<file path="src/rtl/demux1x8_tdm_receiver_if.sv">
// Bus between the upstream 8x1 TDM mux side and the demux receiver.
//   master : drives din / din_valid / sync; observes s, y, out_valid, frame_err
//   slave  : the receiver (demux1x8_tdm_receiver)
interface demux1x8_tdm_receiver_if #(
    parameter int WIDTH = 8,
    parameter int SEL_W = 3
);
    logic             din;
    logic             din_valid;
    logic             sync;
    logic [SEL_W-1:0] s;
    logic [WIDTH-1:0] y;
    logic             out_valid;
    logic             frame_err;

    modport master (
        output din, din_valid, sync,
        input  s, y, out_valid, frame_err
    );

    modport slave (
        input  din, din_valid, sync,
        output s, y, out_valid, frame_err
    );
endinterface

</file>
<file path="src/rtl/demux1x8_tdm_receiver.sv">
// Registered 1-to-WIDTH time-division demultiplexer (receive end of the 8x1 mux path).
// Each valid serial beat is stored at bit position [slot]; after WIDTH slots the
// reassembled word is presented on y with a one-cycle out_valid pulse. A sync beat
// marks slot 0; a sync arriving at a nonzero slot discards the partial word and
// pulses frame_err.
// Ports:
//   clk  - system clock, rising edge
//   rst  - asynchronous active-high reset
//   bus  - slave modport: din, din_valid, sync in; s, y, out_valid, frame_err out
module demux1x8_tdm_receiver #(
    parameter int WIDTH = 8,
    parameter int SEL_W = 3
) (
    input  logic                      clk,
    input  logic                      rst,
    demux1x8_tdm_receiver_if.slave    bus
);
    typedef enum logic {HUNT, RECV} state_t;

    state_t           state_q, state_d;
    logic [SEL_W-1:0] slot_q,  slot_d;
    logic [WIDTH-1:0] asm_q,   asm_d;
    logic [WIDTH-1:0] y_q,     y_d;
    logic             ov_q,    ov_d;
    logic             fe_q,    fe_d;

    always_ff @(posedge clk or posedge rst) begin
        if (rst) begin
            state_q <= HUNT;
            slot_q  <= '0;
            asm_q   <= '0;
            y_q     <= '0;
            ov_q    <= 1'b0;
            fe_q    <= 1'b0;
        end else begin
            state_q <= state_d;
            slot_q  <= slot_d;
            asm_q   <= asm_d;
            y_q     <= y_d;
            ov_q    <= ov_d;
            fe_q    <= fe_d;
        end
    end

    always_comb begin
        state_d = state_q;
        slot_d  = slot_q;
        asm_d   = asm_q;
        y_d     = y_q;
        ov_d    = 1'b0;
        fe_d    = 1'b0;
        unique case (state_q)
            HUNT: begin
                if (bus.din_valid && bus.sync) begin
                    asm_d    = '0;
                    asm_d[0] = bus.din;
                    slot_d   = SEL_W'(1);
                    state_d  = RECV;
                end
            end
            RECV: begin
                if (bus.din_valid) begin
                    if (bus.sync && (slot_q != '0)) begin
                        // Resync: the beat carrying sync becomes slot 0 of a fresh word.
                        asm_d    = '0;
                        asm_d[0] = bus.din;
                        slot_d   = SEL_W'(1);
                        fe_d     = 1'b1;
                    end else begin
                        asm_d[slot_q] = bus.din;
                        // Natural SEL_W-bit overflow wraps the last slot back to 0.
                        slot_d = slot_q + SEL_W'(1);
                        if (slot_q == SEL_W'(WIDTH - 1)) begin
                            // asm_d already includes the final bit, so y never sees a partial word.
                            y_d  = asm_d;
                            ov_d = 1'b1;
                        end
                    end
                end
            end
            default: state_d = HUNT;
        endcase
    end

    assign bus.s         = slot_q;
    assign bus.y         = y_q;
    assign bus.out_valid = ov_q;
    assign bus.frame_err = fe_q;
endmodule

</file>
<file path="src/flat_wrapper.sv">
// flat-port wrapper written by rule: the top's interface ports become plain ports
module demux1x8_tdm_receiver_flat 
#(
    parameter int WIDTH = 8,
    parameter int SEL_W = 3
)
  (clk, rst, bus_din, bus_din_valid, bus_sync, bus_s, bus_y, bus_out_valid, bus_frame_err);
  demux1x8_tdm_receiver_if #(.WIDTH(WIDTH), .SEL_W(SEL_W)) bus_i ();
  input  logic clk;
  input  logic rst;
  input wire logic [$bits(bus_i.din)-1:0] bus_din;
  input wire logic [$bits(bus_i.din_valid)-1:0] bus_din_valid;
  input wire logic [$bits(bus_i.sync)-1:0] bus_sync;
  output wire logic [$bits(bus_i.s)-1:0] bus_s;
  output wire logic [$bits(bus_i.y)-1:0] bus_y;
  output wire logic [$bits(bus_i.out_valid)-1:0] bus_out_valid;
  output wire logic [$bits(bus_i.frame_err)-1:0] bus_frame_err;
  assign bus_i.din = bus_din;
  assign bus_i.din_valid = bus_din_valid;
  assign bus_i.sync = bus_sync;
  assign bus_s = bus_i.s;
  assign bus_y = bus_i.y;
  assign bus_out_valid = bus_i.out_valid;
  assign bus_frame_err = bus_i.frame_err;
  demux1x8_tdm_receiver #(.WIDTH(WIDTH), .SEL_W(SEL_W)) u_core (.clk(clk), .rst(rst), .bus(bus_i));
endmodule
</file>
<file path="config.mk">
export PLATFORM = asap7
export DESIGN_NAME = demux1x8_tdm_receiver_flat
export DESIGN_NICKNAME = d
export VERILOG_FILES = /design/src/rtl/demux1x8_tdm_receiver_if.sv /design/src/rtl/demux1x8_tdm_receiver.sv /design/src/flat_wrapper.sv
export SDC_FILE = /design/constraint.sdc
export NUM_CORES = 1
export LEC_CHECK = 0
export BUFFER_PORTS_ARGS = -buffer_cell BUFx4_ASAP7_75t_R
export CORE_UTILIZATION = 56
export CORNER = BC
export CTS_BUF_LIST = BUFx4_ASAP7_75t_R BUFx8_ASAP7_75t_R BUFx16f_ASAP7_75t_R
export CTS_CLUSTER_SIZE = 40
export DETAILED_ROUTE_END_ITERATION = 10
export PLACE_DENSITY = 0.83
export SETUP_SLACK_MARGIN = 30.0
export SYNTH_ARGS = -nofsm -noshare
export SYNTH_HDL_FRONTEND = slang
export SYNTH_SLANG_ARGS = --single-unit
</file>
<file path="constraint.sdc">
# times in ps, capacitances in fF
create_clock -name clk -period 185 [get_ports clk]
set_input_delay 27.75 -clock clk [delete_from_list [all_inputs] [get_ports clk]]
set_output_delay 27.75 -clock clk [all_outputs]
set_load 2 [all_outputs]
</file>
### Word-level counts from Yosys, hierarchy flattened

Cells that the tools add are included.

| cells by class | value |
|---|---|
| add/subtract/negate cells | 1 |
| $lt $le $gt $ge | 2 |
| equality and inequality tests | 3 |
| multiplexer cells | 20 |
| bitwise logic cells | 2 |
| reduce and logical (&&, ||, !) cells | 6 |

Operators with widths:

| kind | number |
|---|---|
| two-way mux 8 bit | 3 |
| one-hot mux 8 bit (2 select lines) | 1 |
| two-way mux 1 bit | 10 |
| two-way mux 3 bit | 3 |
| bitwise mux 8 bit | 1 |
| one-hot mux 3 bit (2 select lines) | 1 |
| less-than comparator 3 x 4 -> 1 bit (second input constant) | 1 |
| AND reduction 4 bit | 1 |
| adder 3 x 1 -> 3 bit (second input constant) | 1 |
| demux 1 bit (select 3 bit) | 1 |
| == test 3 bit (second input constant) | 1 |
| >= comparator 3 x 1 -> 1 bit (second input constant) | 1 |
| logical AND 1 bit | 3 |
| nonzero test 3 bit | 1 |
| inequality test 2 x 1 -> 1 bit (second input constant) | 1 |
| inequality test 2 bit (second input constant) | 1 |
| inverter 1 bit | 2 |
| AND reduction 2 bit | 1 |

| word-level totals | value |
|---|---|
| register bits | 22 |
| output and inout bits | 13 |
| word-level logic and storage cells | 40 |

### Depth between registers and ports, before layout

Gate-level depths: netlist of run 1.

| depth | value |
|---|---|
| depth after elaboration | 8 |
| depth in mapped cells | 6 |
| depth with buffers taken out | 5 |

### Worst setup path after synthesis of run 1

Ideal clock, no wire load.

| timing path | value |
|---|---|
| path kind | register -> register |
| from | register u_core.slot_q[2], in the netlist u_core.bus.s[2] |
| to | register u_core.y_q[0], in the netlist u_core.bus.y[0] |
| data arrival time | 145.5 ps |
| slack | 24.9 ps |
| cell stages (with the launch flop) | 6 |
| period minus slack after synthesis | 160.1 ps |
| cells stage by stage | DFFASRHQNx1 OR3x1 OR4x2 INVx4 BUFx12f OA21x2 |

| on the way | value |
|---|---|
| word-level cells in the longest chain between the ends | 5 |
| elaborated cells on any way between the ends | 11 |

RTL lines:

| element | RTL line | source |
|---|---|---|
| start: declaration | demux1x8_tdm_receiver.sv:21 | `logic [SEL_W-1:0] slot_q, slot_d;` |
| start signal: assignment | demux1x8_tdm_receiver.sv:37 | `slot_q <= slot_d;` |
| less-than comparator 3 x 4 -> 1 bit (implied by the code) or >= comparator 3 x 1 -> 1 bit (tied branches) | demux1x8_tdm_receiver.sv:70 | `asm_d[slot_q] = bus.din;` |
| logical AND 1 bit (implied by the code) | demux1x8_tdm_receiver.sv:70 |  |
| two-way mux 1 bit (implied by the code) | demux1x8_tdm_receiver.sv:70 |  |
| demux 1 bit (select 3 bit) | demux1x8_tdm_receiver.sv:70 |  |
| bitwise mux 8 bit | demux1x8_tdm_receiver.sv:70 |  |
| end signal: assignment | demux1x8_tdm_receiver.sv:39 | `y_q <= y_d;` |
| end: declaration | demux1x8_tdm_receiver.sv:23 | `logic [WIDTH-1:0] y_q, y_d;` |

Several ways; a longest one is shown, not always the timed one.
A chain may end at the register's enable or synchronous reset.

### Worst setup path after layout of run 1

| timing path | value |
|---|---|
| from | register u_core.slot_q[2], in the netlist u_core.bus.s[2] |
| to | register u_core.y_q[7], in the netlist u_core.bus.y[7] |

The elaborated chain is that of the path after synthesis.

==> results of run 1 <==
-- Yosys cell counts --
library cell / count
DFFASRHQNx1: 21
INVx1: 17
OR4x2: 1
INVx4: 1
OR3x1: 7
BUFx3: 1
AOI21x1: 1
AO21x1: 11
BUFx12f: 1
AND4x1: 5
AND2x2: 2
NAND2x1: 8
AO211x2: 1
OR2x2: 1
NOR2x1: 1
NAND3x1: 1
OA21x2: 10
AND3x1: 3
OAI21x1: 3
TIEHIx1: 1
INVx2: 2
BUFx2: 4
OR5x1: 2
OAI22x1: 5
-- sequential cells by signal, indices dropped and copies added, names as in the netlist --
signal,flops
u_core.asm_q,7
u_core.bus.frame_err,1
u_core.bus.out_valid,1
u_core.bus.s,3
u_core.bus.y,8
u_core.state_q,1
-- what timing repair did --
item,4_1_cts,5_1_grt
setup buffers,13,4
cloned,1,1
hold endpoints to repair,0,0
gates resized for setup,13,16
endpoints found under the setup margin,13,16
pin swaps,1,5
-- how the worst max path moves through the flow --
stage / from / to / slack [ps] / depth (start not counted)
2_1_floorplan: u_core.bus.s[2] / u_core.bus.y[0] / 27 / 5
6_report: u_core.bus.s[2] / u_core.bus.y[7] / 20 / 5
3_3_place_gp: u_core.bus.s[2] / u_core.bus.y[7] / 22 / 5
4_1_cts: u_core.bus.s[2] / u_core.bus.y[5] / 23 / 6
3_5_place_dp: u_core.bus.s[2] / u_core.bus.y[7] / 19 / 5
5_1_grt: u_core.bus.s[2] / u_core.bus.y[7] / 17 / 5
-- through the flow --
stage	hold WS [ps]	instance area, µm²	utilization, %	instances
after global placement	38.4	19.3	71.3	182
after detailed placement	39.0	19.3	71.3	182
after CTS	7.94	21.3	78.4	200
after global routing	7.78	22.4	82.5	205
after floorplan	27.8	16.8	-	130
final	8.29	22.4	82.5	205
-- cell families after synthesis --
family	share of synthesized area, %
AOI/OAI and AO/OA	21.4
buffers and inverters	9.96
DFF	49.9
other	0.274
and+or+nand+nor	18.5
-- per-layer routing --
metal	vias to the layer above	global-route usage, %
M1	460	-
M2	659	17.2
M3	92	15.7
M4	14	2.66
M5	0	3.13
M6	0	0
M7	-	0
-- worst max-delay path, cell delays in order (launching register included) --
cell and delay (ps):
DFFASRHQNx1 51, OR3x1 24, OR4x2 38, INVx4 12, AND2x4 15, AO21x1 11
-- area by class of cell --
type / count / area (µm²) / share of cell area, %
clock buffer: 4 / 0.408 / 1.82
multi-input combinational: 62 / 6.68 / 29.8
timing repair inverter: 1 / 0.0583 / 0.260
inverter: 20 / 1.08 / 4.82
sequential: 21 / 7.96 / 35.5
timing repair buffer: 38 / 4.18 / 18.7
tie: 21 / 0.919 / 4.10
tap: 38 / 1.11 / 4.95
-- power groups by stage --
stage,combinational [mW],sequential (mW),clock [mW]
2_1_floorplan,0.233,0.257,0
3_3_place_gp,0.331,0.260,0
3_5_place_dp,0.333,0.262,0
4_1_cts,0.392,0.258,0.103
5_1_grt,0.455,0.261,0.108
6_report,0.439,0.259,0.105
==> flow_summary.rst, run 1 <==
.. list-table::
   :header-rows: 1

   * - Metric
     - Value
   * - Outcome
     - completed
   * - Reg power frac
     - between 30 and 40%
   * - Transition time at the pin with the least slew margin
     - roughly 130 ps
   * - Ys Warns
     - 1
   * - Clock network fraction of total power
     - roughly an eighth
   * - Floorplan row count
     - 19
   * - Commonest cells after routing, fill and taps aside
     - DFFASRHQNx1 (21), TIEHIx1 (21), BUFx4 (19)
   * - Endpoint with the worst hold slack
     - u_core.bus.frame_err
   * - Via count
     - about 1200
   * - Drt first-iter violations
     - 22
   * - Uppermost routed layer
     - M5
   * - Synthesis-stage register bit count
     - 21
   * - Count of unique library cells instantiated by Yosys
     - 24
   * - Pleak
     - between 10 and 15 nW
   * - Setup WS post-layout
     - between 15 and 20 ps
   * - Final Setup Violations
     - 0
   * - Total length of routed M3 wires
     - 162 µm
   * - Hold Path Origin
     - bus_din_valid
   * - Switching share of total power
     - a little over a third
   * - Number of nets in the final layout
     - between 150 and 200
   * - Clock tree from TritonCTS
     - built
   * - Flop2flop setup slack
     - 20 ps
   * - NetSw
     - approximately 290 µW
   * - DP Wirelength
     - 196 µm
   * - FF-to-FF path depth
     - 5
   * - Share of cells above drive strength 1
     - 39.5%
   * - Count of input and output buffers
     - 17
   * - Worst-path maximum fanout
     - 6
   * - Number of sinks on the clock net
     - 21
   * - Gate power share
     - a little over half
   * - Routed wirelength normalized by instance count
     - 1.60 µm
   * - Fill cell total of the finished layout
     - ~110
   * - Share of the cycle needed by the critical path after routing
     - between 80% and 90%
   * - Max clock buf depth
     - 2
   * - Fmax
     - slightly above 6 GHz
   * - VDD IR max
     - 16.7 mV
   * - Total CTS buffers
     - 3
   * - Count of endpoints failing hold in the final timing report
     - 0
   * - Layout overhead on the synthesized area
     - 40.4%
   * - Worst path arrival time
     - around 190 ps
   * - Unrepaired setup endpoints after global routing
     - true
   * - Maximum number of pins on one net before global-route repair
     - 22
   * - Total power per unit cell area
     - around 36000 nW/µm²
   * - Synthesized area
     - about 16 µm²
   * - Hold-fix buffers at CTS
     - 0
   * - Synthesized netlist cell count
     - between 100 and 150
   * - Share of the yosys chip area belonging to registers
     - between 40 and 50%
   * - Crit path required time
     - 212 ps
   * - Reg-to-reg critical path endpoint
     - u_core.bus.y[7]
   * - Number of cells on the worst hold path
     - 2
   * - First-pass GRT wire length
     - 519 µm
   * - Total design power
     - about 800 µW
   * - Die Footprint
     - about 54 µm²
   * - Via/cell ratio
     - 5.98
   * - Remaining global-route overflow
     - 0
   * - DRT M2 WL
     - around 110 µm
   * - Clock-pin slew on the worst setup and hold paths
     - about 17 ps
   * - Largest cells by area after synthesis
     - DFFASRHQNx1 (50%), OA21x2 (6.4%), AO21x1 (6.0%), INVx1 (4.7%), OAI22x1 (4.6%)
   * - Vertical extent of the die
     - 7.34 µm
   * - Number of levels the H-tree was split into
     - 1
   * - # DRC
     - 0
   * - Crit Path Category
     - register to register
   * - Ports
     - 18
   * - Worst rel slew slack
     - 60.0%
   * - Vias in the first global route
     - 1128
   * - Library cell used as clock root buffer
     - BUFx4
   * - Internal power
     - 517 µW
   * - Beginning of the worst register-to-register path
     - u_core.bus.s[2]
   * - Core region area
     - ~27 µm²
   * - Largest clock skew in the final design
     - 2.06 ps
   * - Worst setup SP type
     - register
   * - Wire length on M4
     - around 40 µm
   * - Post-synth top area cell
     - DFFASRHQNx1
   * - Wire length reported by the detailed router
     - 327 µm
   * - Type of destination of the critical path
     - register
   * - Max Cap Viol
     - 0
   * - Final critical-path required period
     - 165 ps
   * - Width of the die
     - 7.34 µm
   * - Insertion delay to the later sink of the worst-skew pair
     - around 39 ps
   * - Total iterations of the first detailed-routing run
     - 3
   * - Pre-CTS setup slack
     - 18.7 ps
   * - Effective utilization at floorplan
     - around three fifths
   * - Diodes inserted
     - 0
   * - All-Layer GR Usage
     - under 10%
   * - Tightest Hold Check Type
     - input pin to register
   * - Post-Route Setup TNS
     - 0 ps
   * - Final Max Slew Viols
     - 0
   * - Antenna Nets Post-Route
     - 0
   * - Avg Inst Size Synth
     - approximately 0.15 µm²
   * - Post-synth top area share
     - between 40% and 50%
   * - Final weighted congestion in routability-driven placement
     - 0.472
Note: power is estimated with default switching activity, not from simulation.
==> run 2, diff against run 1 <==
--- a/config.mk
+++ b/config.mk
@@ -5,7 +5,8 @@
 export SDC_FILE = /design/constraint.sdc
 export NUM_CORES = 1
 export LEC_CHECK = 0
-export BUFFER_PORTS_ARGS = -buffer_cell BUFx4_ASAP7_75t_R
+export BUFFER_PORTS_ARGS = -buffer_cell BUFx3_ASAP7_75t_R
+export CORE_MARGIN = 1
 export CORE_UTILIZATION = 56
 export CORNER = BC
 export CTS_BUF_LIST = BUFx4_ASAP7_75t_R BUFx8_ASAP7_75t_R BUFx16f_ASAP7_75t_R
==> flow_summary.rst, run 2 (synthesized netlist as in run 1, its figures left out) <==
.. list-table::
   :header-rows: 1

   * - Metric
     - Value
   * - Tightest Hold Check Type
     - input pin to register
   * - First-pass GRT wire length
     - 499 µm (-3.9%)
   * - Core region area
     - 27.1 µm² (unchanged)
   * - Register area
     - 7.96 µm² (unchanged)
   * - Number of nets in the final layout
     - 170 (-1.7%)
   * - Endpoint with the worst hold slack
     - u_core.bus.frame_err
   * - Placed cell areas
     - 19.0 µm² (-1.6%)
   * - Internal power
     - 488 µW (-5.6%)
   * - Fill cell total of the finished layout
     - 132 (+23%)
   * - Final weighted congestion in routability-driven placement
     - 0.478 (+1.2%)
   * - Clock-pin slew on the worst setup and hold paths
     - 18 ps (about the same)
   * - All-Layer GR Usage
     - 7.54% (-0.31 points)
   * - Most common cell after layout, fill and taps aside
     - BUFx3
   * - Via/cell ratio
     - 6.10 (+2.1%)
   * - Ports
     - 18 (unchanged)
   * - Total CTS buffers
     - 3 (unchanged)
   * - Transition time at the pin with the least slew margin
     - 128 ps (+0.385 ps)
   * - Antenna Nets Post-Route
     - 0 (unchanged)
   * - Largest incremental delay on the critical path
     - 48 ps (-3 ps)
   * - Vias in the first global route
     - 1102 (-2.3%)
   * - Insertion delay to the later sink of the worst-skew pair
     - 39 ps (about the same)
   * - Remaining global-route overflow
     - 0 (unchanged)
   * - Cell total after placement
     - 182 (unchanged)
   * - Post-Route Hold Slack
     - 3.05 ps (-5.24 ps)
   * - Wire length on M4
     - 33 µm (-18%)
   * - Type of destination of the critical path
     - register
   * - Switching share of total power
     - 36.5% (+0.85 points)
   * - Final Max Slew Viols
     - 0 (unchanged)
   * - Total power per unit cell area
     - 35400 nW/µm² (-1.2%)
   * - Number of sinks on the clock net
     - 21 (unchanged)
   * - DP Wirelength
     - 205 µm (+4.8%)
   * - Die Footprint
     - 53.8 µm² (unchanged)
   * - Via count
     - 1233 (+0.65%)
   * - Layout overhead on the synthesized area
     - 35.8%
   * - Final cell area excluding filler cells
     - 21.7 µm² (-3.3%)
   * - Outcome
     - completed
   * - Width of the die
     - 7.34 µm (unchanged)
   * - Worst-path maximum fanout
     - 7 (+1)
   * - FF-to-FF path depth
     - 5 (unchanged)
   * - Floorplan row count
     - 19 (unchanged)
   * - Number of standard cells in the layout, taps in and fillers out
     - 202 (-1.5%)
   * - Fmax
     - 6.06 GHz (+0.14%)
   * - Number of flip-flops under the largest register name
     - 8 (unchanged)
   * - Total iterations of the first detailed-routing run
     - 2 (-1)
   * - Beginning of the worst register-to-register path
     - u_core.bus.s[0]
   * - Reg power frac
     - 33.4% (+1.1 points)
   * - Max clock buf depth
     - 2 (unchanged)
   * - Maximum number of pins on one net before global-route repair
     - 22 (unchanged)
   * - Hold-fix buffers at CTS
     - 0 (unchanged)
   * - Master of the slowest instance on the critical path
     - DFFASRHQNx1
   * - NetSw
     - 280 µW (-2.1%)
   * - Pleak
     - 11.4 nW (-5.4%)
   * - Unrepaired setup endpoints after global routing
     - true
   * - Gate power share
     - 54.3% (-0.4 points)
   * - Number of levels the H-tree was split into
     - 1 (unchanged)
   * - Reg-to-reg critical path endpoint
     - u_core.bus.y[7]
   * - Worst rel slew slack
     - 59.9% (-0.12 points)
   * - Wire length reported by the detailed router
     - 312 µm (-4.6%)
   * - DRT M2 WL
     - 110 µm (+0.92%)
   * - Area used by multi-input combinational logic
     - 6.55 µm² (-2.0%)
   * - Final critical-path required period
     - 165 ps (-0.231 ps)
   * - Commonest cells after routing, fill and taps aside
     - BUFx3 (27), DFFASRHQNx1 (21), TIEHIx1 (21)
   * - Routed wirelength normalized by instance count
     - 1.54 µm (-3.2%)
   * - Library cell used as clock root buffer
     - BUFx4
   * - Crit path required time
     - 211 ps (about the same)
   * - # DRC
     - 0 (unchanged)
   * - Crit Path Category
     - register to register
   * - Final Setup Violations
     - 0 (unchanged)
   * - Post-Route Setup TNS
     - 0 ps (unchanged)
   * - Flop2flop setup slack
     - 20 ps (about the same)
   * - Share of the cycle needed by the critical path after routing
     - 89.2% (-0.13 points)
   * - Worst path arrival time
     - 191 ps (about the same)
   * - VDD IR max
     - 17.7 mV (+6.2%)
   * - Diodes inserted
     - 0 (unchanged)
   * - Effective utilization at floorplan
     - 58.8% (unchanged)
   * - Total length of routed M3 wires
     - 157 µm (-3.1%)
   * - Clock network fraction of total power
     - 12.3% (-0.7 points)
   * - Number of cells on the worst hold path
     - 2 (unchanged)
   * - Drt first-iter violations
     - 9 (-59%)
   * - Vertical extent of the die
     - 7.34 µm (unchanged)
   * - Cell chain of the critical path
     - OR3x1, OR4x2, INVx4, AND2x4, AO21x1
   * - Count of input and output buffers
     - 17 (unchanged)
   * - Count of endpoints failing hold in the final timing report
     - 0 (unchanged)
   * - Worst setup SP type
     - register
   * - Share of cells above drive strength 1
     - 37.8% (-1.7 points)
   * - Hold Path Origin
     - bus_din_valid
   * - Clock tree from TritonCTS
     - built
   * - Max Cap Viol
     - 0 (unchanged)
   * - Largest clock skew in the final design
     - 1.93 ps (-0.129 ps)
run 2: changes by cell type in the layout (fill, tap and decap cells not counted):
cell	delta
NAND3x2	-1
INVx3	+1
INVx2	+1
BUFx4	-16
INVx4	-1
BUFx4f	-2
NAND3x1	+1
BUFx3	+14
run 2: layout make-up:
cell class | instances | share of cell area (%)
Timing Repair Buffer | 35 | 16.8
Clock buffer | 3 | 1.41
Clock inverter | 1 | 0.269
Tie cell | 21 | 4.24
Sequential cell | 21 | 36.7
Timing Repair inverter | 1 | 0.336
Inverter | 20 | 4.85
Multi-Input combinational cell | 62 | 30.2
Tap cell | 38 | 5.11
run 2: power groups by stage:
stage / registers (mW) / logic (mW) / clock network (mW)
2_1_floorplan: 0.257 / 0.233 / 0
3_5_place_dp: 0.260 / 0.319 / 0
4_1_cts: 0.257 / 0.367 / 0.0952
5_1_grt: 0.259 / 0.432 / 0.0995
3_3_place_gp: 0.259 / 0.315 / 0
6_report: 0.256 / 0.417 / 0.0946
run 2: repair_timing:
action,4_1_cts,5_1_grt
setup endpoints to repair,12,14
cloned,1,0
gates resized for setup,11,12
setup buffers,9,6
pin swaps,1,6
run 2: worst max-delay path, delay by kind of cell, from the launching register on:
kind                   cells  cell delay (ps)
and+or+nand+nor            3               79
AOI/OAI and AO/OA          1               10
buffers and inverters      1               13
DFF                        1               48
run 2: per-layer routing:
metal / global-route usage (%) / share of wire, %
M7: 0 / 0
M6: 0 / 0
M5: 2.88 / 3.8
M4: 2.98 / 11
M3: 15.5 / 50
M2: 15.7 / 35
run 2: metrics by stage:
stage | worst slack, ps | power (mW) | util [%]
final | 20.1 | 0.768 | 79.8
after global placement | 20.7 | 0.573 | 70.1
after global routing | 18.0 | 0.790 | 79.8
after detailed placement | 18.3 | 0.580 | 70.1
after floorplan | 26.6 | 0.490 | -
after CTS | 22.7 | 0.719 | 75.9
run 2: worst max-delay path by stage:
stage / startpoint / depth (start not counted) / slack [ps] / endpoint
after floorplan: u_core.bus.s[2] / 5 / 27 / u_core.bus.y[0]
after global placement: u_core.bus.s[2] / 5 / 21 / u_core.bus.y[7]
after detailed placement: u_core.bus.s[2] / 5 / 18 / u_core.bus.y[7]
after CTS: u_core.bus.s[0] / 3 / 23 / bus_s[0]
after global routing: u_core.bus.s[0] / 5 / 18 / u_core.bus.y[7]
final: u_core.bus.s[0] / 5 / 20 / u_core.bus.y[7]
==> run 3, diff against run 2 <==
--- a/config.mk
+++ b/config.mk
@@ -6,6 +6,7 @@
 export NUM_CORES = 1
 export LEC_CHECK = 0
 export BUFFER_PORTS_ARGS = -buffer_cell BUFx3_ASAP7_75t_R
+export CORE_ASPECT_RATIO = 1.75
 export CORE_MARGIN = 1
 export CORE_UTILIZATION = 56
 export CORNER = BC
@@ -17,3 +18,4 @@
 export SYNTH_ARGS = -nofsm -noshare
 export SYNTH_HDL_FRONTEND = slang
 export SYNTH_SLANG_ARGS = --single-unit
+export TNS_END_PERCENT = 20
==> flow_summary.rst, run 3 (synthesized netlist as in run 1, its figures left out) <==
.. list-table::
   :header-rows: 1

   * - Metric
     - Value
   * - Total design power
     - 731 µW (-4.7%)
   * - Share of the cycle needed by the critical path after routing
     - 88.8% (-0.35 points)
   * - Max clock buf depth
     - 2 (unchanged)
   * - Total iterations of the first detailed-routing run
     - 2 (unchanged)
   * - Largest clock skew in the final design
     - 2.64 ps (+0.704 ps)
   * - Final Setup Violations
     - 0 (unchanged)
   * - # DRC
     - 0 (unchanged)
   * - Final critical-path required period
     - 164 ps (-0.640 ps)
   * - Post-Route Setup TNS
     - 0 ps (unchanged)
   * - Share of cells above drive strength 1
     - 34.0% (-3.8 points)
   * - Cell chain of the critical path
     - BUFx6f, INVx2, BUFx3
   * - Grt peak-use layer
     - M3
   * - Number of sinks on the clock net
     - 21 (unchanged)
   * - Via count
     - 1179 (-4.4%)
   * - Master of the slowest instance on the critical path
     - DFFASRHQNx1
   * - Max Cap Viol
     - 0 (unchanged)
   * - Routing usage on M3
     - 16.4% (+0.87 points)
   * - Vertical extent of the die
     - 9.06 µm (+24%)
   * - Number of flip-flops under the largest register name
     - 8 (unchanged)
   * - Largest incremental delay on the critical path
     - 48 ps (about the same)
   * - Bufs and invs on worst path
     - 3 (+2)
   * - Number of levels the H-tree was split into
     - 1 (unchanged)
   * - Fill cell total of the finished layout
     - 135 (+2.3%)
   * - All-Layer GR Usage
     - 7.30% (-0.25 points)
   * - Core region area
     - 27.0 µm² (-0.64%)
   * - Worst setup SP type
     - register
   * - Outcome
     - completed
   * - Clock-pin slew on the worst setup and hold paths
     - 19 ps (+2 ps)
   * - Count of endpoints failing hold in the final timing report
     - 0 (unchanged)
   * - Crit Path Category
     - register to primary output
   * - Ports
     - 18 (unchanged)
   * - Diodes inserted
     - 0 (unchanged)
   * - Count of input and output buffers
     - 17 (unchanged)
   * - Final weighted congestion in routability-driven placement
     - 0.509 (+6.6%)
   * - Pre-CTS setup slack
     - 21.3 ps (+3.04 ps)
   * - Hold-fix buffers at CTS
     - 0 (unchanged)
   * - Unrepaired setup endpoints after global routing
     - true
   * - Number of nets in the final layout
     - 165 (-2.9%)
   * - Routed wirelength normalized by instance count
     - 1.43 µm (-7.7%)
   * - Width of the die
     - 6.03 µm (-18%)
   * - Total power per unit cell area
     - 34800 nW/µm² (-1.6%)
   * - Clock tree from TritonCTS
     - built
   * - Drt first-iter violations
     - 9 (unchanged)
   * - VDD IR max
     - 9.20 mV (-48%)
   * - Floorplan row count
     - 25 (+6)
   * - Crit path required time
     - 157 ps (-54 ps)
   * - Library cell used as clock root buffer
     - BUFx4
   * - Number of standard cells in the layout, taps in and fillers out
     - 209 (+3.5%)
   * - DP Wirelength
     - 203 µm (-1.3%)
   * - Antenna Nets Post-Route
     - 0 (unchanged)
   * - Remaining global-route overflow
     - 0 (unchanged)
   * - Most common cell after layout, fill and taps aside
     - BUFx3
   * - Wire length reported by the detailed router
     - 298 µm (-4.5%)
   * - Vias in the first global route
     - 1088 (-1.3%)
   * - Die Footprint
     - 54.7 µm² (+1.6%)
   * - Worst-path maximum fanout
     - 7 (unchanged)
   * - Cell class contributing the biggest share of worst-path delay
     - flip-flops
   * - Via/cell ratio
     - 5.64 (-7.6%)
   * - Commonest cells after routing, fill and taps aside
     - BUFx3 (27), DFFASRHQNx1 (21), TIEHIx1 (21)
   * - Global routing usage on M4
     - 2.63% (-0.35 points)
   * - Final Max Slew Viols
     - 0 (unchanged)
   * - First-pass GRT wire length
     - 497 µm (-0.40%)
   * - M2 Use GR
     - 13.2% (-2.4 points)
   * - Worst rel slew slack
     - 60.2% (+0.32 points)
   * - Pleak
     - 10.0 nW (-12%)
   * - Tightest Hold Check Type
     - input pin to register
   * - Layout overhead on the synthesized area
     - 31.5%
   * - Type of destination of the critical path
     - primary output
   * - Worst path arrival time
     - 137 ps (-55 ps)
   * - Setup WS post-layout
     - 20.7 ps (+0.640 ps)
   * - Effective utilization at floorplan
     - 59.1% (+0.38 points)
   * - Cell total after placement
     - 194 (+6.6%)
   * - Fmax
     - 6.09 GHz (+0.39%)
   * - Insertion delay to the later sink of the worst-skew pair
     - 41 ps (+2 ps)
   * - Total CTS buffers
     - 3 (unchanged)
   * - Maximum number of pins on one net before global-route repair
     - 22 (unchanged)
   * - Transition time at the pin with the least slew margin
     - 127 ps (-1.04 ps)
[run 3: what timing repair did]
item / in CTS / in global routing
resized for setup: 5 / 2
setup endpoints to repair: 5 / 14
setup buffers: 8 / 2
hold endpoints to repair: 0 / 0
cloned: 1 / 0
[run 3: layer usage]
layer,routed length [µm],part of all wire (%)
M2,91,31
M3,169,57
M4,25,8.4
M5,12,4.0
M6,0,0
M7,0,0
[run 3: stage by stage]
| stage | utilization (%) | area [µm²] | hold WS (ps) |
|---|---|---|---|
| 2_1_floorplan | - | 16.8 | 27.8 |
| 3_3_place_gp | 71.9 | 19.4 | 38.9 |
| 3_5_place_dp | 71.9 | 19.4 | 39.3 |
| 4_1_cts | 76.9 | 20.7 | 1.91 |
| 5_1_grt | 77.8 | 21.0 | 1.53 |
| 6_report | 77.8 | 21.0 | 2.41 |
[run 3: area by class of cell]
class	count	area (µm²)	share of cell area, %
Clock buffer	3	0.306	1.46
Multi-Input combinational cell	62	6.42	30.6
Sequential cell	21	7.96	37.9
Timing Repair Buffer	30	2.80	13.3
Tie cell	21	0.919	4.38
Tap cell	50	1.46	6.95
Inverter	20	0.977	4.66
Clock inverter	1	0.0875	0.417
Timing Repair inverter	1	0.0583	0.278
[run 3: worst paths after layout]
check | from | endpoint | slack [ps] | depth (start not counted)
min in group asynchronous | rst | u_core.bus.y[3] | 15 | 2
hold reg to reg | u_core.asm_q[4] | u_core.asm_q[4] | 40 | 1
setup reg to reg | u_core.bus.s[1] | u_core.bus.y[7] | 21 | 5
hold / removal | bus_din_valid | u_core.bus.frame_err | 2 | 2
setup / recovery | u_core.bus.s[0] | bus_s[0] | 21 | 3
max in group asynchronous | rst | u_core.bus.out_valid | 151 | 2
[run 3: where the power goes]
| group | switching [mW] | total (mW) | internal [mW] |
|---|---|---|---|
| registers | 0.0321 | 0.256 | 0.223 |
| clock network | 0.0584 | 0.101 | 0.0425 |
| logic | 0.180 | 0.375 | 0.195 |
| total | 0.270 | 0.731 | 0.461 |
